$ cat src/rtl/fetch_queue.sv
// Instruction fetch queue: a small circular buffer between the iCache and decode.
//
// Parameters:
//   ARCH_BITS        instruction and PC width
//   DEPTH            number of slots, must equal 2**PTR_BITS
//   PTR_BITS         slot index width
//   NOP_INSTRUCTION  instruction word presented while the queue is empty
//
// Ports:
//   clk        clock, all state updates on the rising edge
//   rst        synchronous active-high reset, highest priority
//   flush      discards every entry; wins over push and pop
//   in_valid   iCache delivers {in_pc, in_inst} this cycle
//   in_pc      PC of the incoming instruction
//   in_inst    incoming instruction word
//   in_ready   queue not full; depends on registered count only
//   out_valid  head entry valid for decode
//   out_pc     head PC, all ones while empty
//   out_inst   head instruction, NOP_INSTRUCTION while empty
//   out_ready  decode consumes the head this cycle
//   count      number of occupied slots, 0..DEPTH
module fetch_queue #(
   parameter int unsigned ARCH_BITS = 32,
   parameter int unsigned DEPTH = 4,
   parameter int unsigned PTR_BITS = 2,
   parameter logic [ARCH_BITS-1:0] NOP_INSTRUCTION = 32'hFFFFFFFF
) (
   input  logic                 clk,
   input  logic                 rst,
   input  logic                 flush,
   input  logic                 in_valid,
   input  logic [ARCH_BITS-1:0] in_pc,
   input  logic [ARCH_BITS-1:0] in_inst,
   output logic                 in_ready,
   output logic                 out_valid,
   output logic [ARCH_BITS-1:0] out_pc,
   output logic [ARCH_BITS-1:0] out_inst,
   input  logic                 out_ready,
   output logic [PTR_BITS:0]    count
);

   localparam logic [PTR_BITS:0] FullCount = (PTR_BITS + 1)'(DEPTH);

   logic [ARCH_BITS-1:0] pc_mem   [DEPTH];
   logic [ARCH_BITS-1:0] inst_mem [DEPTH];

   logic [PTR_BITS-1:0] head_q, head_d;
   logic [PTR_BITS-1:0] tail_q, tail_d;
   logic [PTR_BITS:0]   count_q, count_d;

   logic push;
   logic pop;

   // in_ready looks at the registered count only, so a pop never makes room
   // for a push in the same cycle.
   assign in_ready  = (count_q != FullCount);
   assign out_valid = (count_q != '0);
   assign count     = count_q;

   assign push = in_valid && in_ready && !flush;
   assign pop  = out_valid && out_ready && !flush;

   // Storage is read only when count is non-zero, so stale slots never leak out.
   assign out_pc   = out_valid ? pc_mem[head_q]   : '1;
   assign out_inst = out_valid ? inst_mem[head_q] : NOP_INSTRUCTION;

   always_comb begin
      head_d  = head_q;
      tail_d  = tail_q;
      count_d = count_q;
      if (flush) begin
         head_d  = '0;
         tail_d  = '0;
         count_d = '0;
      end else begin
         if (push) begin
            tail_d = tail_q + PTR_BITS'(1);
         end
         if (pop) begin
            head_d = head_q + PTR_BITS'(1);
         end
         unique case ({push, pop})
            2'b10:   count_d = count_q + (PTR_BITS + 1)'(1);
            2'b01:   count_d = count_q - (PTR_BITS + 1)'(1);
            default: count_d = count_q;
         endcase
      end
   end

   always_ff @(posedge clk) begin
      if (rst) begin
         head_q  <= '0;
         tail_q  <= '0;
         count_q <= '0;
      end else begin
         head_q  <= head_d;
         tail_q  <= tail_d;
         count_q <= count_d;
      end
   end

   // Data storage has no reset; a write during reset is harmless because
   // count is cleared and the slot is never read before being rewritten.
   always_ff @(posedge clk) begin
      if (push) begin
         pc_mem[tail_q]   <= in_pc;
         inst_mem[tail_q] <= in_inst;
      end
   end

endmodule

$ cat config.mk
export PLATFORM = ihp-sg13g2
export DESIGN_NAME = fetch_queue
export DESIGN_NICKNAME = d
export VERILOG_FILES = /design/src/rtl/fetch_queue.sv
export SDC_FILE = /design/constraint.sdc
export NUM_CORES = 1
export LEC_CHECK = 0
export ABC_AREA = 1
export ABC_CLOCK_PERIOD_IN_PS = 1400
export BUFFER_PORTS_ARGS = -buffer_cell sg13g2_buf_2
export CAP_MARGIN = 20
export CELL_PAD_IN_SITES_DETAIL_PLACEMENT = 1
export CELL_PAD_IN_SITES_GLOBAL_PLACEMENT = 1
export CORE_MARGIN = 18
export CORE_UTILIZATION = 35
export CTS_CLUSTER_SIZE = 7
export DETAILED_ROUTE_END_ITERATION = 16
export HOLD_SLACK_MARGIN = 0.08
export PLACE_DENSITY_LB_ADDON = 0.1
export SYNTH_ARGS = -nofsm -noshare
export SYNTH_HDL_FRONTEND = slang
export SYNTH_SLANG_ARGS = --single-unit
$ cat constraint.sdc
create_clock -name clk -period 1.4 [get_ports clk]
set_input_delay 0.14 -clock clk [delete_from_list [all_inputs] [get_ports clk]]
set_output_delay 0.14 -clock clk [all_outputs]
set_load 0.02 [all_outputs]
$ cat ihp-sg13g2_excerpts/config.mk
# Excerpt of ihp-sg13g2/config.mk
# The design's config.mk overrides what is set with ?=.
export DONT_USE_CELLS += \
sg13g2_lgcp_1 \
sg13g2_sighold \
sg13g2_slgcp_1 \
sg13g2_dfrbp_2
export IO_PLACER_V ?= Metal2
export IO_PLACER_H ?= Metal3
export CORE_MARGIN ?= 17.5
export PLACE_DENSITY ?= 0.65
export MIN_ROUTING_LAYER    ?= Metal2
export MAX_ROUTING_LAYER    ?= Metal5
$ cat ihp-sg13g2_excerpts/tech.lef
# Excerpt of ihp-sg13g2/lef/sg13g2_tech.lef
LAYER Metal1
  TYPE ROUTING ;
  DIRECTION HORIZONTAL ;
  PITCH 0.42 ;
  WIDTH 0.16 ;
END Metal1
LAYER Metal2
  TYPE ROUTING ;
  DIRECTION VERTICAL ;
  PITCH 0.48 ;
  WIDTH 0.20 ;
END Metal2
LAYER Metal3
  TYPE ROUTING ;
  DIRECTION HORIZONTAL ;
  PITCH 0.42 ;
  WIDTH 0.20 ;
END Metal3
LAYER Metal4
  TYPE ROUTING ;
  DIRECTION VERTICAL ;
  PITCH 0.48 ;
  WIDTH 0.20 ;
END Metal4
LAYER Metal5
  TYPE ROUTING ;
  DIRECTION HORIZONTAL ;
  PITCH 0.42 ;
  WIDTH 0.20 ;
END Metal5
# Excerpt of ihp-sg13g2/lef/sg13g2_stdcell.lef
SITE CoreSite
  CLASS CORE ;
  SIZE 0.48 BY 3.78 ;
END CoreSite
$ cat ihp-sg13g2_excerpts/setRC.tcl
# Excerpt of ihp-sg13g2/setRC.tcl
# kohm/um and pF/um, for estimates until the routed wires are extracted.
set_layer_rc -layer Metal2 -resistance 2.53519E-03 -capacitance 1.69121E-04
set_layer_rc -layer Metal3 -resistance 1.54329E-03 -capacitance 1.82832E-04
set_layer_rc -layer Metal4 -resistance 6.31424E-04 -capacitance 1.66454E-04
set_layer_rc -layer Metal5 -resistance 6.84051E-04 -capacitance 8.57431E-05
set_wire_rc -signal -resistance 2.07259E-03 -capacitance 1.73072E-04
set_wire_rc -clock -resistance 2.48603E-03 -capacitance 1.44812E-04
$ cat ihp-sg13g2_excerpts/cells.lib
/* Excerpt of the cell library that the flow read, with its values unchanged. It holds, for a
   selection of cell families, the type with the most instances after synthesis of the first run.
   Some cells of the worst setup path after synthesis of the first run are included. Some of that
   path's arcs have their delay table, with only the index points near the path's slews and loads.
   Further tables are examples, with their first few index points only. Other cells, attributes and
   tables are omitted. */
/* ihp-sg13g2/lib/sg13g2_stdcell_typ_1p20V_25C.lib */
library (sg13g2_stdcell_typ_1p20V_25C) {
  delay_model : table_lookup;
  capacitive_load_unit (1,pf);
  leakage_power_unit : "1pW";
  time_unit : "1ns";
  voltage_unit : "1V";
  input_threshold_pct_fall : 50;
  input_threshold_pct_rise : 50;
  nom_temperature : 25;
  nom_voltage : 1.2;
  output_threshold_pct_fall : 50;
  output_threshold_pct_rise : 50;
  slew_lower_threshold_pct_fall : 20;
  slew_lower_threshold_pct_rise : 20;
  slew_upper_threshold_pct_fall : 80;
  slew_upper_threshold_pct_rise : 80;
  operating_conditions (sg13g2_stdcell_typ_1p20V_25C) {
    process : 1;
    temperature : 25;
    voltage : 1.2;
  }
  lu_table_template (TIMING_DELAY_7x7ds1) {
    variable_1 : input_net_transition;
    variable_2 : total_output_net_capacitance;
  }
  power_lut_template (passive_POWER_7x1ds1) {
    variable_1 : input_transition_time;
  }
  cell (sg13g2_buf_1) {
    area : 7.2576;
    pin (X) {
      direction : "output";
      function : "A";
      timing () {
        related_pin : "A";
        timing_sense : positive_unate;
        timing_type : combinational;
        cell_fall (TIMING_DELAY_7x7ds1) {
          index_1 ("0.0186, 0.0966");
          index_2 ("0.001, 0.0234, 0.039");
          values ( \
            "0.0526983, 0.107891, 0.142774", \
            "0.0854813, 0.142136, 0.177085" \
          );
        }
      }
    }
    pin (A) {
      direction : "input";
      capacitance : 0.00226339;
      rise_capacitance : 0.00229273;
      fall_capacitance : 0.00223405;
    }
  }
  cell (sg13g2_dfrbpq_1) {
    area : 48.9888;
    cell_leakage_power : 510.516;
    pin (Q) {
      direction : "output";
      function : "IQ";
      timing () {
        related_pin : "CLK";
        timing_sense : non_unate;
        timing_type : rising_edge;
        cell_rise (TIMING_DELAY_7x7ds1) {
          index_1 ("0.0186, 0.0966");
          index_2 ("0.0234, 0.039, 0.0648");
          values ( \
            "0.221556, 0.264872, 0.336742", \
            "0.259702, 0.303134, 0.374646" \
          );
        }
      }
    }
    pin (CLK) {
      direction : "input";
      capacitance : 0.00276968;
      rise_capacitance : 0.00296935;
      fall_capacitance : 0.00253673;
      internal_power () {
        rise_power (passive_POWER_7x1ds1) {
          index_1 ("0.0186, 0.0966, 0.174");
          values ( \
            "0.0110468, 0.0106605, 0.0106869" \
          );
        }
      }
    }
    pin (D) {
      direction : "input";
      capacitance : 0.00141962;
      rise_capacitance : 0.00140953;
      fall_capacitance : 0.00142972;
    }
    pin (RESET_B) {
      direction : "input";
      capacitance : 0.00508666;
      rise_capacitance : 0.00509659;
      fall_capacitance : 0.00507838;
    }
    ff (IQ,IQN) {
      clear : "RESET_B'";
      clocked_on : "CLK";
      next_state : "D";
    }
  }
  cell (sg13g2_inv_1) {
    area : 5.4432;
    cell_leakage_power : 63.0032;
    pin (Y) {
      direction : "output";
      function : "!(A)";
      timing () {
        related_pin : "A";
        timing_sense : negative_unate;
        timing_type : combinational;
        cell_rise (TIMING_DELAY_7x7ds1) {
          index_1 ("0.0966, 0.174");
          index_2 ("0.001, 0.0234");
          values ( \
            "0.0398334, 0.127379", \
            "0.0494593, 0.16103" \
          );
        }
      }
    }
    pin (A) {
      direction : "input";
      capacitance : 0.00286745;
      rise_capacitance : 0.0029192;
      fall_capacitance : 0.00281571;
    }
  }
  cell (sg13g2_nand2_1) {
    area : 7.2576;
    cell_leakage_power : 81.2456;
    pin (Y) {
      direction : "output";
      function : "!(A*B)";
    }
    pin (A) {
      direction : "input";
      capacitance : 0.00288593;
      rise_capacitance : 0.00292764;
      fall_capacitance : 0.00284422;
    }
    pin (B) {
      direction : "input";
      capacitance : 0.00297812;
      rise_capacitance : 0.00309603;
      fall_capacitance : 0.0028602;
    }
  }
  cell (sg13g2_nand3_1) {
    area : 9.072;
    pin (Y) {
      direction : "output";
      function : "!(A*B*C)";
      timing () {
        related_pin : "A";
        timing_sense : negative_unate;
        timing_type : combinational;
        cell_fall (TIMING_DELAY_7x7ds1) {
          index_1 ("0.0186, 0.0966");
          index_2 ("0.001, 0.0234");
          values ( \
            "0.0439296, 0.180243", \
            "0.0694206, 0.217081" \
          );
        }
      }
    }
    pin (A) {
      direction : "input";
      capacitance : 0.00287977;
      rise_capacitance : 0.00291574;
      fall_capacitance : 0.0028438;
    }
    pin (B) {
      direction : "input";
      capacitance : 0.00300949;
      rise_capacitance : 0.00311491;
      fall_capacitance : 0.00290407;
    }
    pin (C) {
      direction : "input";
      capacitance : 0.00297917;
      rise_capacitance : 0.00310025;
      fall_capacitance : 0.00285809;
    }
  }
  cell (sg13g2_nor2_2) {
    area : 10.8864;
    pin (Y) {
      direction : "output";
      function : "!(A+B)";
      timing () {
        related_pin : "A";
        timing_sense : negative_unate;
        timing_type : combinational;
        cell_fall (TIMING_DELAY_7x7ds1) {
          index_1 ("0.0966, 0.174");
          index_2 ("0.001, 0.0234, 0.039");
          values ( \
            "0.0488899, 0.091966, 0.11369", \
            "0.0630889, 0.119788, 0.147083" \
          );
        }
      }
    }
    pin (A) {
      direction : "input";
      capacitance : 0.00580332;
      rise_capacitance : 0.0057576;
      fall_capacitance : 0.00584904;
    }
    pin (B) {
      direction : "input";
      capacitance : 0.00560432;
      rise_capacitance : 0.00575112;
      fall_capacitance : 0.00545751;
    }
  }
  cell (sg13g2_o21ai_1) {
    area : 9.072;
    cell_leakage_power : 126.64;
    pin (Y) {
      direction : "output";
      function : "!((A1+A2)*B1)";
      timing () {
        related_pin : "A2";
        timing_sense : negative_unate;
        timing_type : combinational;
        cell_rise (TIMING_DELAY_7x7ds1) {
          index_1 ("0.0186, 0.0966");
          index_2 ("0.001, 0.0234");
          values ( \
            "0.0584838, 0.216364", \
            "0.0878974, 0.251992" \
          );
        }
      }
    }
    pin (A1) {
      direction : "input";
      capacitance : 0.00337155;
      rise_capacitance : 0.00346418;
      fall_capacitance : 0.00327892;
    }
    pin (A2) {
      direction : "input";
      capacitance : 0.0033406;
      rise_capacitance : 0.00352754;
      fall_capacitance : 0.00315366;
    }
    pin (B1) {
      direction : "input";
      capacitance : 0.00320963;
      rise_capacitance : 0.00329962;
      fall_capacitance : 0.00311964;
    }
  }
}
## After elaboration in Yosys (flattened, before gate mapping)

Memory sizes are Yosys's and may differ from the RTL's. A register that Yosys moved wholly into a read port is not among the register bits.
Index checks and enable logic that the tools add are counted.

| storage, ports and cells | value |
|---|---|
| register bits | 7 |
| RAM bits | 256 |
| input port bits | 69 |
| output and inout port bits | 69 |
| memories kept | 2 |

| operators by class | value |
|---|---|
| add/subtract/negate cells | 4 |
| equality and inequality tests | 3 |
| muxes and demuxes | 9 |
| reductions and logical operators | 8 |

Memories:

| name | words | width | read ports | clocked after memory_dff | wr ports | line | text |
|---|---|---|---|---|---|---|---|
| inst_mem | 4 | 32 | 1 | 1 | 1 | 45 | `logic [ARCH_BITS-1:0] inst_mem [DEPTH];` |
| pc_mem | 4 | 32 | 1 | 1 | 1 | 44 | `logic [ARCH_BITS-1:0] pc_mem [DEPTH];` |

Operators with widths:

| operator | count |
|---|---|
| 32-bit 2-to-1 mux | 2 |
| 2-bit 2-to-1 mux | 4 |
| 3-bit case mux with 2 select lines | 1 |
| 2-bit by 1-bit adder with 2-bit output (second input constant) | 2 |
| 1-bit logical AND | 4 |
| 3-bit by 1-bit adder with 3-bit output (second input constant) | 1 |
| 3-bit != test (second input constant) | 1 |
| 3-bit nonzero test | 1 |
| 3-bit by 1-bit subtractor with 3-bit output (second input constant) | 1 |
| 2-bit by 1-bit equality test with 1-bit output (second input constant) | 1 |
| 2-bit equality test (second input constant) | 1 |
| 1-bit 2-to-1 mux | 2 |
| 2-bit nonzero test | 1 |
| 2-bit OR reduction | 1 |
| 1-bit zero test | 1 |

## Longest topological paths before layout

Gate-level depths: netlist of the first run.

| depth | value |
|---|---|
| depth after elaboration | 5 |
| gate-level depth with buffers | 10 |

## Worst setup path after synthesis of the first run

Ideal clock, no wire load.

| timing path | value |
|---|---|
| path kind | register -> register |
| start point | register count_q[1] (netlist: count[1]) |
| end point | memory inst_mem[2][0] |
| setup time | 0.128 ns |
| data arrival time | 1.007 ns |
| required time | 1.272 ns |
| path slack | 0.265 ns |
| cell stages (with the launch flop) | 10 |
| clock period less this slack | 1.135 ns |
| path through | dfrbpq_1 -> nor2_2 -> nand2_2 -> nand3_1 -> inv_1 -> nand3_1 -> buf_1 -> buf_8 -> buf_2 -> o21ai_1 |

| on the way | value |
|---|---|
| word-level cells in the longest chain between the ends | 5 |

RTL lines:

| element | line | text |
|---|---|---|
| start: declaration | 49 | `logic [PTR_BITS:0] count_q, count_d;` |
| start signal: assignment | 98 | `count_q <= count_d;` |
| 3-bit != test | 56 | `assign in_ready = (count_q != FullCount);` |
| net in_ready | 34 | `output logic in_ready,` |
| 1-bit logical AND (2 in series) | 60 | `assign push = in_valid && in_ready && !flush;` |
| 1-bit 2-to-1 mux | 105 | `if (push) begin` |
| 1-bit 2-to-1 mux (implied by the code) | 107 | `inst_mem[tail_q] <= in_inst;` |
| end: declaration | 45 |  |

The timed path passes the listed nets, and every way through them passes these cells.

## Use of the excerpt's cells after synthesis of the first run

Instances and area:

| cell type | count | total area (sq um) |
|---|---|---|
| o21ai_1 | 384 | 3,483.6 |
| dfrbpq_1 | 265 | 12,982.0 |
| nand2_1 | 264 | 1,916.0 |
| inv_1 | 140 | 762.0 |
| buf_1 | 51 | 370.1 |
| nand3_1 | 5 | 45.4 |
| nor2_2 | 3 | 32.7 |
| types not in the excerpt (13) | 277 | 2,977.4 |
| all cells | 1,389 | 22,569.3 |

## Worst setup path after synthesis of the first run, arc by arc

Ideal clock, no wire load.

| launch | value |
|---|---|
| path kind | register -> register |
| clock arrival at the launching flip-flop | 0.0000 ns |

Arcs:

| cell type | pins | transitions | input slew (ns) | load (pF) | arc delay (ns) |
|---|---|---|---|---|---|
| dfrbpq_1 | CLK->Q | rise->rise | 0.0000 | 0.0317 | 0.2354 |
| nor2_2 | A->Y | rise->fall | 0.1362 | 0.0134 | 0.0839 |
| nand2_2 | A->Y | fall->rise | 0.0548 | 0.0258 | 0.0710 |
| nand3_1 | A->Y | rise->fall | 0.0781 | 0.0111 | 0.1289 |
| inv_1 | A->Y | fall->rise | 0.1209 | 0.0058 | 0.0634 |
| nand3_1 | A->Y | rise->fall | 0.0508 | 0.0022 | 0.0622 |
| buf_1 | A->X | fall->fall | 0.0495 | 0.0120 | 0.0930 |
| buf_8 | A->X | fall->fall | 0.0470 | 0.0277 | 0.0860 |
| buf_2 | A->X | fall->fall | 0.0268 | 0.0315 | 0.1060 |
| o21ai_1 | A2->Y | fall->rise | 0.0600 | 0.0014 | 0.0771 |

| at the end point | value |
|---|---|
| data arrival time | 1.0069 ns |
| required time | 1.2721 ns |
| path slack | 0.2653 ns |

==> reports/results.ini, run 1 <==
[hold_path]
holdCritPathClass=input pin to flip-flop

[layout]
drive_gt1_frac=0.1815
insertedDiodeCount=0
fin_cells=2000
fin_util=0.4915
multiInputGateArea_sq_um=7733
register_area_sq_um=12990
synthToLayoutAreaGrowth_pct=37.69
finalInstanceArea_sq_um=31080
fin_nets=2068
fill_cells=4253

[critical_path]
critPathRequiredTime_ns=1.26
end_kind=primary output
cp_data_arrival_time_ns=1.24
path_class=flip-flop to primary output
start_kind=flip-flop
cp_max_fo=8

[yosys]
synthXorXnorAreaFrac=0.0006431
synth_comb_area_leader=compound AO/OA/AOI/OAI gates
yosysUniqueCellTypes=20
synthCells=1389
synth-warning-count=1
synth-compound-area-share=0.2432
ys_seq_area_frac=0.5752
ys_seq_elements=265
avgSynthCellArea_sq_um=16.25
synthSimpleGateAreaFrac=0.09736
syn_area_sq_um=22570
synthMuxAreaShare=0

[global_route]
grt_antenna_before_repair=0
grt_max_degree=9
grt_pass1_wl_microns=75160
grt_usage=0.07393
overflow=0
grt_pass1_vias=11550

[placement]
placed_cells=1877
portBuffers=137
hpwl_microns=36860
dp_slack_ns=0.07321
gp_congestion=0.4985
place_area_sq_um=26400

[floorplanning]
rows=66
taps=0
ios=138
start_util=0.3570
dieWidth_microns=289.9
die_h_microns=289.9
coreArea_sq_um=63230
die_area_sq_um=84060

[outcome]
status=completed

[timing]
hold_slack_ns=0.1058
rsz0062_at_grt=yes
slew_violations=0
fin_crit_sh=0.9866
setup_violations=0
min_period_ns=1.381
hold_viol_final=0
maxSlewHeadroom=0.9291
skew_ns=0.009372
tns_ns=0
fin_ws_ns=0.01872
drv_fanout=0
clock.fmax_ghz=0.7240
worst_pin_slew_ns=0.1777

[clock_network]
cts_max_level=3
clk_latency_ns=0.31
clock_path_buffers=3
numCtsBuffers=47
cts-root-buf=buf_8
cts_tree=built
clk_pin_slew_ns=0.02
cts.sinks=265

[route]
ant_nets=0
drt_pass1_iterations=4
vias=10480
drc=0
vias_per_cell=5.240
wl_per_cell_microns=24.02
wl_microns=48050
drtIter0Drc=265

[power_and_ir_drop]
total_power_mw=19.85
powerDensity_nw_per_um2=638.9
vdd_drop_max_mv=51.07
p_leak_nw=2054

[run]
maxCapViolations=0

## critical path, stage by stage, from the launching register on
cell and delay (ns):
dfrbpq_2 0.20, inv_4 0.04, buf_8 0.10, buf_16 0.08, buf_2 0.08, o21ai_1 0.09, a21oi_1 0.05, o21ai_1 0.15
buf_2 0.15
## final timing paths
kind | start | cells past startpoint | end | slack [ns]
max | flip-flop | 8 | out_pc[8] | 0.02
max reg2reg | count[1] | 10 | inst_mem[1][21] | 0.09
min reg2reg | pc_mem[0][24] | 2 | pc_mem[0][24] | 0.29
min | in_inst[19] | 3 | inst_mem[0][19] | 0.11
## routing by layer
metal / vias up / wire length [microns] / part of all wire / track usage
Metal5: - / 0 / 0 / 0
Metal1: 5779 / - / - / -
Metal4: 0 / 236 / 0.0049 / 0
Metal3: 31 / 21680 / 0.45 / 0.1243
Metal2: 4670 / 26130 / 0.54 / 0.1766
## kinds of logic after synthesis
logic type,after synthesis
AOI/OAI and AO/OA,579
xor gates and xnor gates,1
buffers and inverters,248
DFF,265
other,1
and+or+nand+nor,295
## final cells by class
cell class | instances | share of cell area
Timing Repair Buffer | 405 | 0.1811
Sequential cell | 265 | 0.4181
Clock inverter | 1 | 0.0001752
Inverter | 140 | 0.02470
Multi-Input combinational cell | 875 | 0.2488
Clock buffer | 49 | 0.06522
Tie cell | 265 | 0.06189
## synth_stat cells, drive strengths merged
master | number | share of area
nor2b | 6 | 0.0026
o21ai | 384 | 0.15
a21oi | 130 | 0.052
xnor2 | 1 | 0.00064
nand2 | 267 | 0.086
nor3 | 5 | 0.0020
nand2b | 1 | 0.00040
nor2 | 11 | 0.0040
a21o | 65 | 0.037
tiehi | 1 | 0.00032
buf | 108 | 0.050
nand3 | 5 | 0.0020
inv | 140 | 0.034
dfrbpq | 265 | 0.58
## where the power goes
part	internal (mW)	total, mW	switching, mW
combinational	0.600	1.27	0.673
clock	4.61	6.97	2.36
sequential	11.3	11.6	0.281
## flip-flops by register name (all words and copies together), names as in the netlist, named ones only
signal,flops
count,3
head_q,2
inst_mem,128
pc_mem,128
tail_q,2
## placed cells by master, fill, tap and decap left out
| cell type | n |
|---|---|
| nor2_2 | 4 |
| nand2b_1 | 1 |
| nor2_1 | 7 |
| buf_2 | 177 |
| nor2b_2 | 1 |
| inv_4 | 1 |
| tiehi | 265 |
| xnor2_1 | 1 |
| buf_4 | 40 |
| a21oi_1 | 126 |
| buf_16 | 56 |
| dlygate4sd3_1 | 52 |
| buf_8 | 70 |
| a21o_1 | 65 |
| dfrbpq_2 | 5 |
| nand2_1 | 262 |
| nand3_1 | 5 |
| inv_1 | 140 |
| nor3_1 | 5 |
| a21oi_2 | 4 |
| dfrbpq_1 | 260 |
| nor2b_1 | 5 |
| o21ai_1 | 384 |
| buf_1 | 59 |
| nand2_2 | 5 |
## what timing repair did
item                       in CTS  in global routing
resized for setup              90                166
setup endpoints to repair      65                294
hold buffers                   52                  0
hold endpoints to repair      171                  0
setup buffers                   2                 20
pin swaps                      23                 83
(Power assumes the default switching activity.)
==> inputs of run 2 (changes only) <==
Settings changed: MAX_ROUTING_LAYER from default to Metal4.
==> reports/results.ini, run 2 (same netlist as run 1, synthesis figures left out) <==
[outcome]
status=completed

[critical_path]
crit_chain=inv_4 > buf_8 > buf_16 > buf_2 > o21ai_1 > a21oi_1 > o21ai_1 > buf_2
worst_path_max_delay_cell=dfrbpq_2
critPathRequiredTime_ns=1.26
end_kind=primary output
path_class=flip-flop to primary output
cp_max_fo=8
crit_buf_inv=5
critPathTopFamily=buffers and inverters
cp_data_arrival_time_ns=1.24
rr_startpoint=count[1]
max_stage_delay_ns=0.20
start_kind=flip-flop

[clock_network]
clk_latency_ns=0.31
cts_max_level=3
clock_path_buffers=3
numCtsBuffers=47
cts.sinks=265
cts_tree=built
clk_pin_slew_ns=0.02
cts-root-buf=buf_8

[global_route]
grt_pass1_wl_microns=75300
grt_antenna_before_repair=0
overflow=0
grt_pass1_vias=11630
grt_max_degree=9
grt_usage=0.1024

[route]
wl_per_cell_microns=24.03
wl_microns=48040
vias_per_cell=5.228
vias=10450
wl_metal4_microns=237
drt_pass1_iterations=4
drtIter0Drc=324
drc=0
wl_metal2_microns=26140
ant_nets=0
wl_metal3_microns=21670

[layout]
drive_gt1_frac=0.1821
finalInstanceArea_sq_um=31080
fin_nets=2067
insertedDiodeCount=0
synthToLayoutAreaGrowth_pct=37.72
mostFrequentLayoutCell=o21ai_1
layout_common_cells=384 x o21ai_1, 265 x tiehi, 262 x nand2_1

[power_and_ir_drop]
powerDensity_nw_per_um2=638.6
p_leak_nw=2054
vdd_drop_max_mv=51.17

[floorplanning]
taps=0
die_h_microns=289.9
die_area_sq_um=84060
coreArea_sq_um=63230
rows=66
ios=138
start_util=0.3570
dieWidth_microns=289.9

[placement]
hpwl_microns=36860
dp_slack_ns=0.07321
place_area_sq_um=26400
gp_congestion=0.6188
portBuffers=137

[timing]
maxSlewHeadroom=0.9291
hold_viol_final=0
slew_violations=0
fin_crit_sh=0.9891
clock.fmax_ghz=0.7222
rsz0062_at_grt=yes
worst_pin_slew_ns=0.1779
setup_violations=0
skew_ns=0.008851
fin_ws_ns=0.01526
min_period_ns=1.385
drv_fanout=0

[hold_path]
hold_start=in_inst[19]
holdCritPathClass=input pin to flip-flop

[run]
maxCapViolations=0

==> run 2: changes by cell type in the layout (fill, tap and decap cells not counted) <==
cell,before,now
buf_1,59,58
buf_4,40,39
a21oi_2,4,5
a21oi_1,126,125
buf_8,70,71
==> run 2: final timing paths <==
path / to / slack [ns] / depth (start not counted)
max: out_pc[8] / 0.02 / 8
min: inst_mem[0][19] / 0.09 / 3
max reg2reg: inst_mem[1][26] / 0.07 / 11
min reg2reg: pc_mem[0][24] / 0.29 / 2
==> run 2: repair_timing <==
item                                    4_1_cts  5_1_grt
endpoints found under the setup margin       65      293
pin swaps                                    23       84
resized for setup                            90      168
hold endpoints to repair                    171        0
setup buffers                                 2       19
hold buffers                                 52        0
==> run 2: power by group <==
group / internal, mW / switching (mW)
registers: 11.3 / 0.282
logic: 0.601 / 0.673
clock network: 4.61 / 2.35
total: 16.5 / 3.31
==> run 2: through the flow <==
stage                     hold slack [ns]  TNS (ns)  utilization  total power, mW  std cells
after floorplan                    0.2673         0            -            12.34       1653
after global placement             0.2766         0       0.4176            12.72       1877
after detailed placement           0.2811         0       0.4176            12.77       1877
after CTS                         0.08017  -0.03659       0.4703            19.86       1981
after global routing              0.08094    -1.887       0.4916            20.49       1999
final                             0.09414         0       0.4916            19.85       1999
==> run 2: worst register-to-register path, delay by kind of cell (launching register included) <==
kind / cells / stage delay, ns
DFF: 1 / 0.20
buffers and inverters: 4 / 0.39
AOI/OAI and AO/OA: 1 / 0.05
and+or+nand+nor: 6 / 0.56
==> run 2: cell type report <==
type                       count  area [sq um]
clock buffer                  49          2027
clock inverter                 1         5.443
fill                        4253         32150
inverter                     140         767.5
multi-input combinational    875          7738
sequential                   265         12990
tie                          265          1923
timing repair buffer         404          5630
==> run 2: metal layers <==
| metal | share of wire | GRT usage | up-vias |
|---|---|---|---|
| Metal1 | - | - | 5777 |
| Metal2 | 0.54 | 0.1767 | 4650 |
| Metal3 | 0.45 | 0.1244 | 24 |
| Metal4 | 0.0049 | 0 | 0 |
| Metal5 | 0 | - | - |
==> inputs of run 3 (changes only) <==
Settings changed: ABC_CLOCK_PERIOD_IN_PS 1400 to 1200.
Clock period 1.4 ns to 1.2 ns, I/O delays scaled along.
==> reports/results.ini, run 3 (same netlist as run 1, synthesis figures left out) <==
[timing]
rsz0062_at_grt=yes
fin_crit_sh=1.170
maxSlewHeadroom=0.9155
clock.fmax_ghz=0.7124
fin_ws_ns=-0.2037
worst_pin_slew_ns=0.2120
min_period_ns=1.404
skew_ns=0.008034
slew_violations=0
hold_slack_ns=0.09385
setup_violations=319
drv_fanout=0
hold_viol_final=0

[power_and_ir_drop]
pwr-share-seq=0.578
switchingPower_mw=3.984
clkPwrFrac=0.346
total_power_mw=23.52
internal_power_mw=19.53
p_leak_nw=1859
vdd_drop_max_mv=35.59
powerDensity_nw_per_um2=652.8
p_comb_frac=0.076
p_sw_frac=0.1694

[outcome]
violations=negative setup slack
status=finished, violations left

[floorplanning]
dieWidth_microns=289.9
die_area_sq_um=84060
coreArea_sq_um=63230
rows=66
die_h_microns=289.9
start_util=0.3570
taps=0
ios=138

[critical_path]
rr_startpoint=count[1]
critPathRequiredTime_ns=1.08
rr_endpoint=pc_mem[3][22]
cp_max_fo=6
critPathTopFamily=buffers and inverters
end_kind=primary output
worst_path_max_delay_cell=dfrbpq_2
crit_chain=inv_4 > buf_16 > buf_2 > o21ai_1 > a21oi_1 > o21ai_1 > buf_2
path_class=flip-flop to primary output
crit_buf_inv=4
cp_data_arrival_time_ns=1.28
cp.depth=7
start_kind=flip-flop
ff2ff_setup_slack_ns=-0.20
max_stage_delay_ns=0.20
reg2regPathDepth=13

[placement]
hpwl_microns=36860
gp_congestion=0.6223
place_area_sq_um=26940
portBuffers=137
dp_slack_ns=-0.04006

[route]
wl_microns=52080
drt_pass1_iterations=4
top_layer_used=Metal4
ant_nets=0
vias_per_cell=5.265
wl_per_cell_microns=25.18
wl_metal2_microns=29640
wl_metal3_microns=22010
drtIter0Drc=462
drc=0
vias=10890
wl_metal4_microns=425

[hold_path]
min_path_cells=5
hold_start=in_valid
hold-path-endpoint=tail_q[0]
holdCritPathClass=input pin to flip-flop

[layout]
finalInstanceArea_sq_um=36030
fin_util=0.5698
layout_common_cells=384 x o21ai_1, 265 x tiehi, 261 x dfrbpq_1
insertedDiodeCount=0
mostFrequentLayoutCell=o21ai_1
synthToLayoutAreaGrowth_pct=59.64
drive_gt1_frac=0.2529
fin_nets=2136

[clock_network]
cts.sinks=265
clk_pin_slew_ns=0.02
clk_latency_ns=0.30
cts_tree=built
cts_max_level=3
clock_path_buffers=3
numCtsBuffers=47
cts-root-buf=buf_8

[run]
maxCapViolations=0

[global_route]
grt_usage=0.1075
overflow=0
grt_max_degree=9
grt_antenna_before_repair=0
grt_pass1_wl_microns=78930
grt_pass1_vias=12020

==> run 3: cell count changes in the layout (fill, tap and decap cells not counted), sizes merged <==
cell,change
dlygate4sd3,+10
buf,+59
==> run 3: worst max path at each step <==
stage / endpoint / slack [ns] / start
floorplan: inst_mem[2][0] / 0.07 / count[1]
global placement: inst_mem[1][23] / -0.01 / flush
detailed placement: inst_mem[1][21] / -0.04 / count[1]
CTS: out_pc[0] / -0.22 / flip-flop
global route: pc_mem[3][22] / -0.34 / count[0]
finish: out_inst[28] / -0.20 / flip-flop
==> run 3: worst register-to-register path: stages (launching register included) <==
cell and delay (ns):
dfrbpq_1 0.18, nor2_2 0.04, buf_1 0.06, buf_2 0.08
nand2_2 0.03, nand3_1 0.08, buf_4 0.11, nor2_2 0.08
buf_1 0.11, nand2_2 0.10, buf_8 0.12, buf_16 0.10
buf_16 0.08, o21ai_1 0.10
==> run 3: repair_timing <==
action                                  CTS  global route
pin swaps                                92            81
resized for setup                       240           316
endpoints found under the hold margin   225             2
setup buffers                            26            46
endpoints found under the setup margin  147           327
hold buffers                             60             2
==> run 3: power groups by stage <==
stage	Combinational [mW]	Clock, mW	Sequential [mW]
6_report	1.79	8.13	13.6
5_1_grt	2.00	8.61	13.7
2_1_floorplan	0.867	0	13.5
4_1_cts	1.52	8.27	13.6
3_3_place_gp	1.25	0	13.6
3_5_place_dp	1.29	0	13.6
==> run 3: cell type report <==
class,instances,area (sq um)
Sequential cell,265,12990
Clock inverter,1,5.443
Timing Repair Buffer,473,10180
Fill cell,3929,27200
Tie cell,265,1923
Inverter,140,782.0
Multi-Input combinational cell,875,8123
Clock buffer,49,2027
==> run 3: routing by layer <==
layer   GRT usage  up-vias
Metal1          -     5947
Metal2     0.1920     4890
Metal3     0.1252       51
Metal4  0.0003065        0
Metal5          -        -
==> run 3: per-stage QoR <==
step / TNS [ns] / instances
finish: -36.14 / 2068
detailed placement: -0.4904 / 1896
CTS: -11.77 / 2032
global placement: -0.08632 / 1896
floorplan: 0 / 1653
global route: -74.93 / 2068
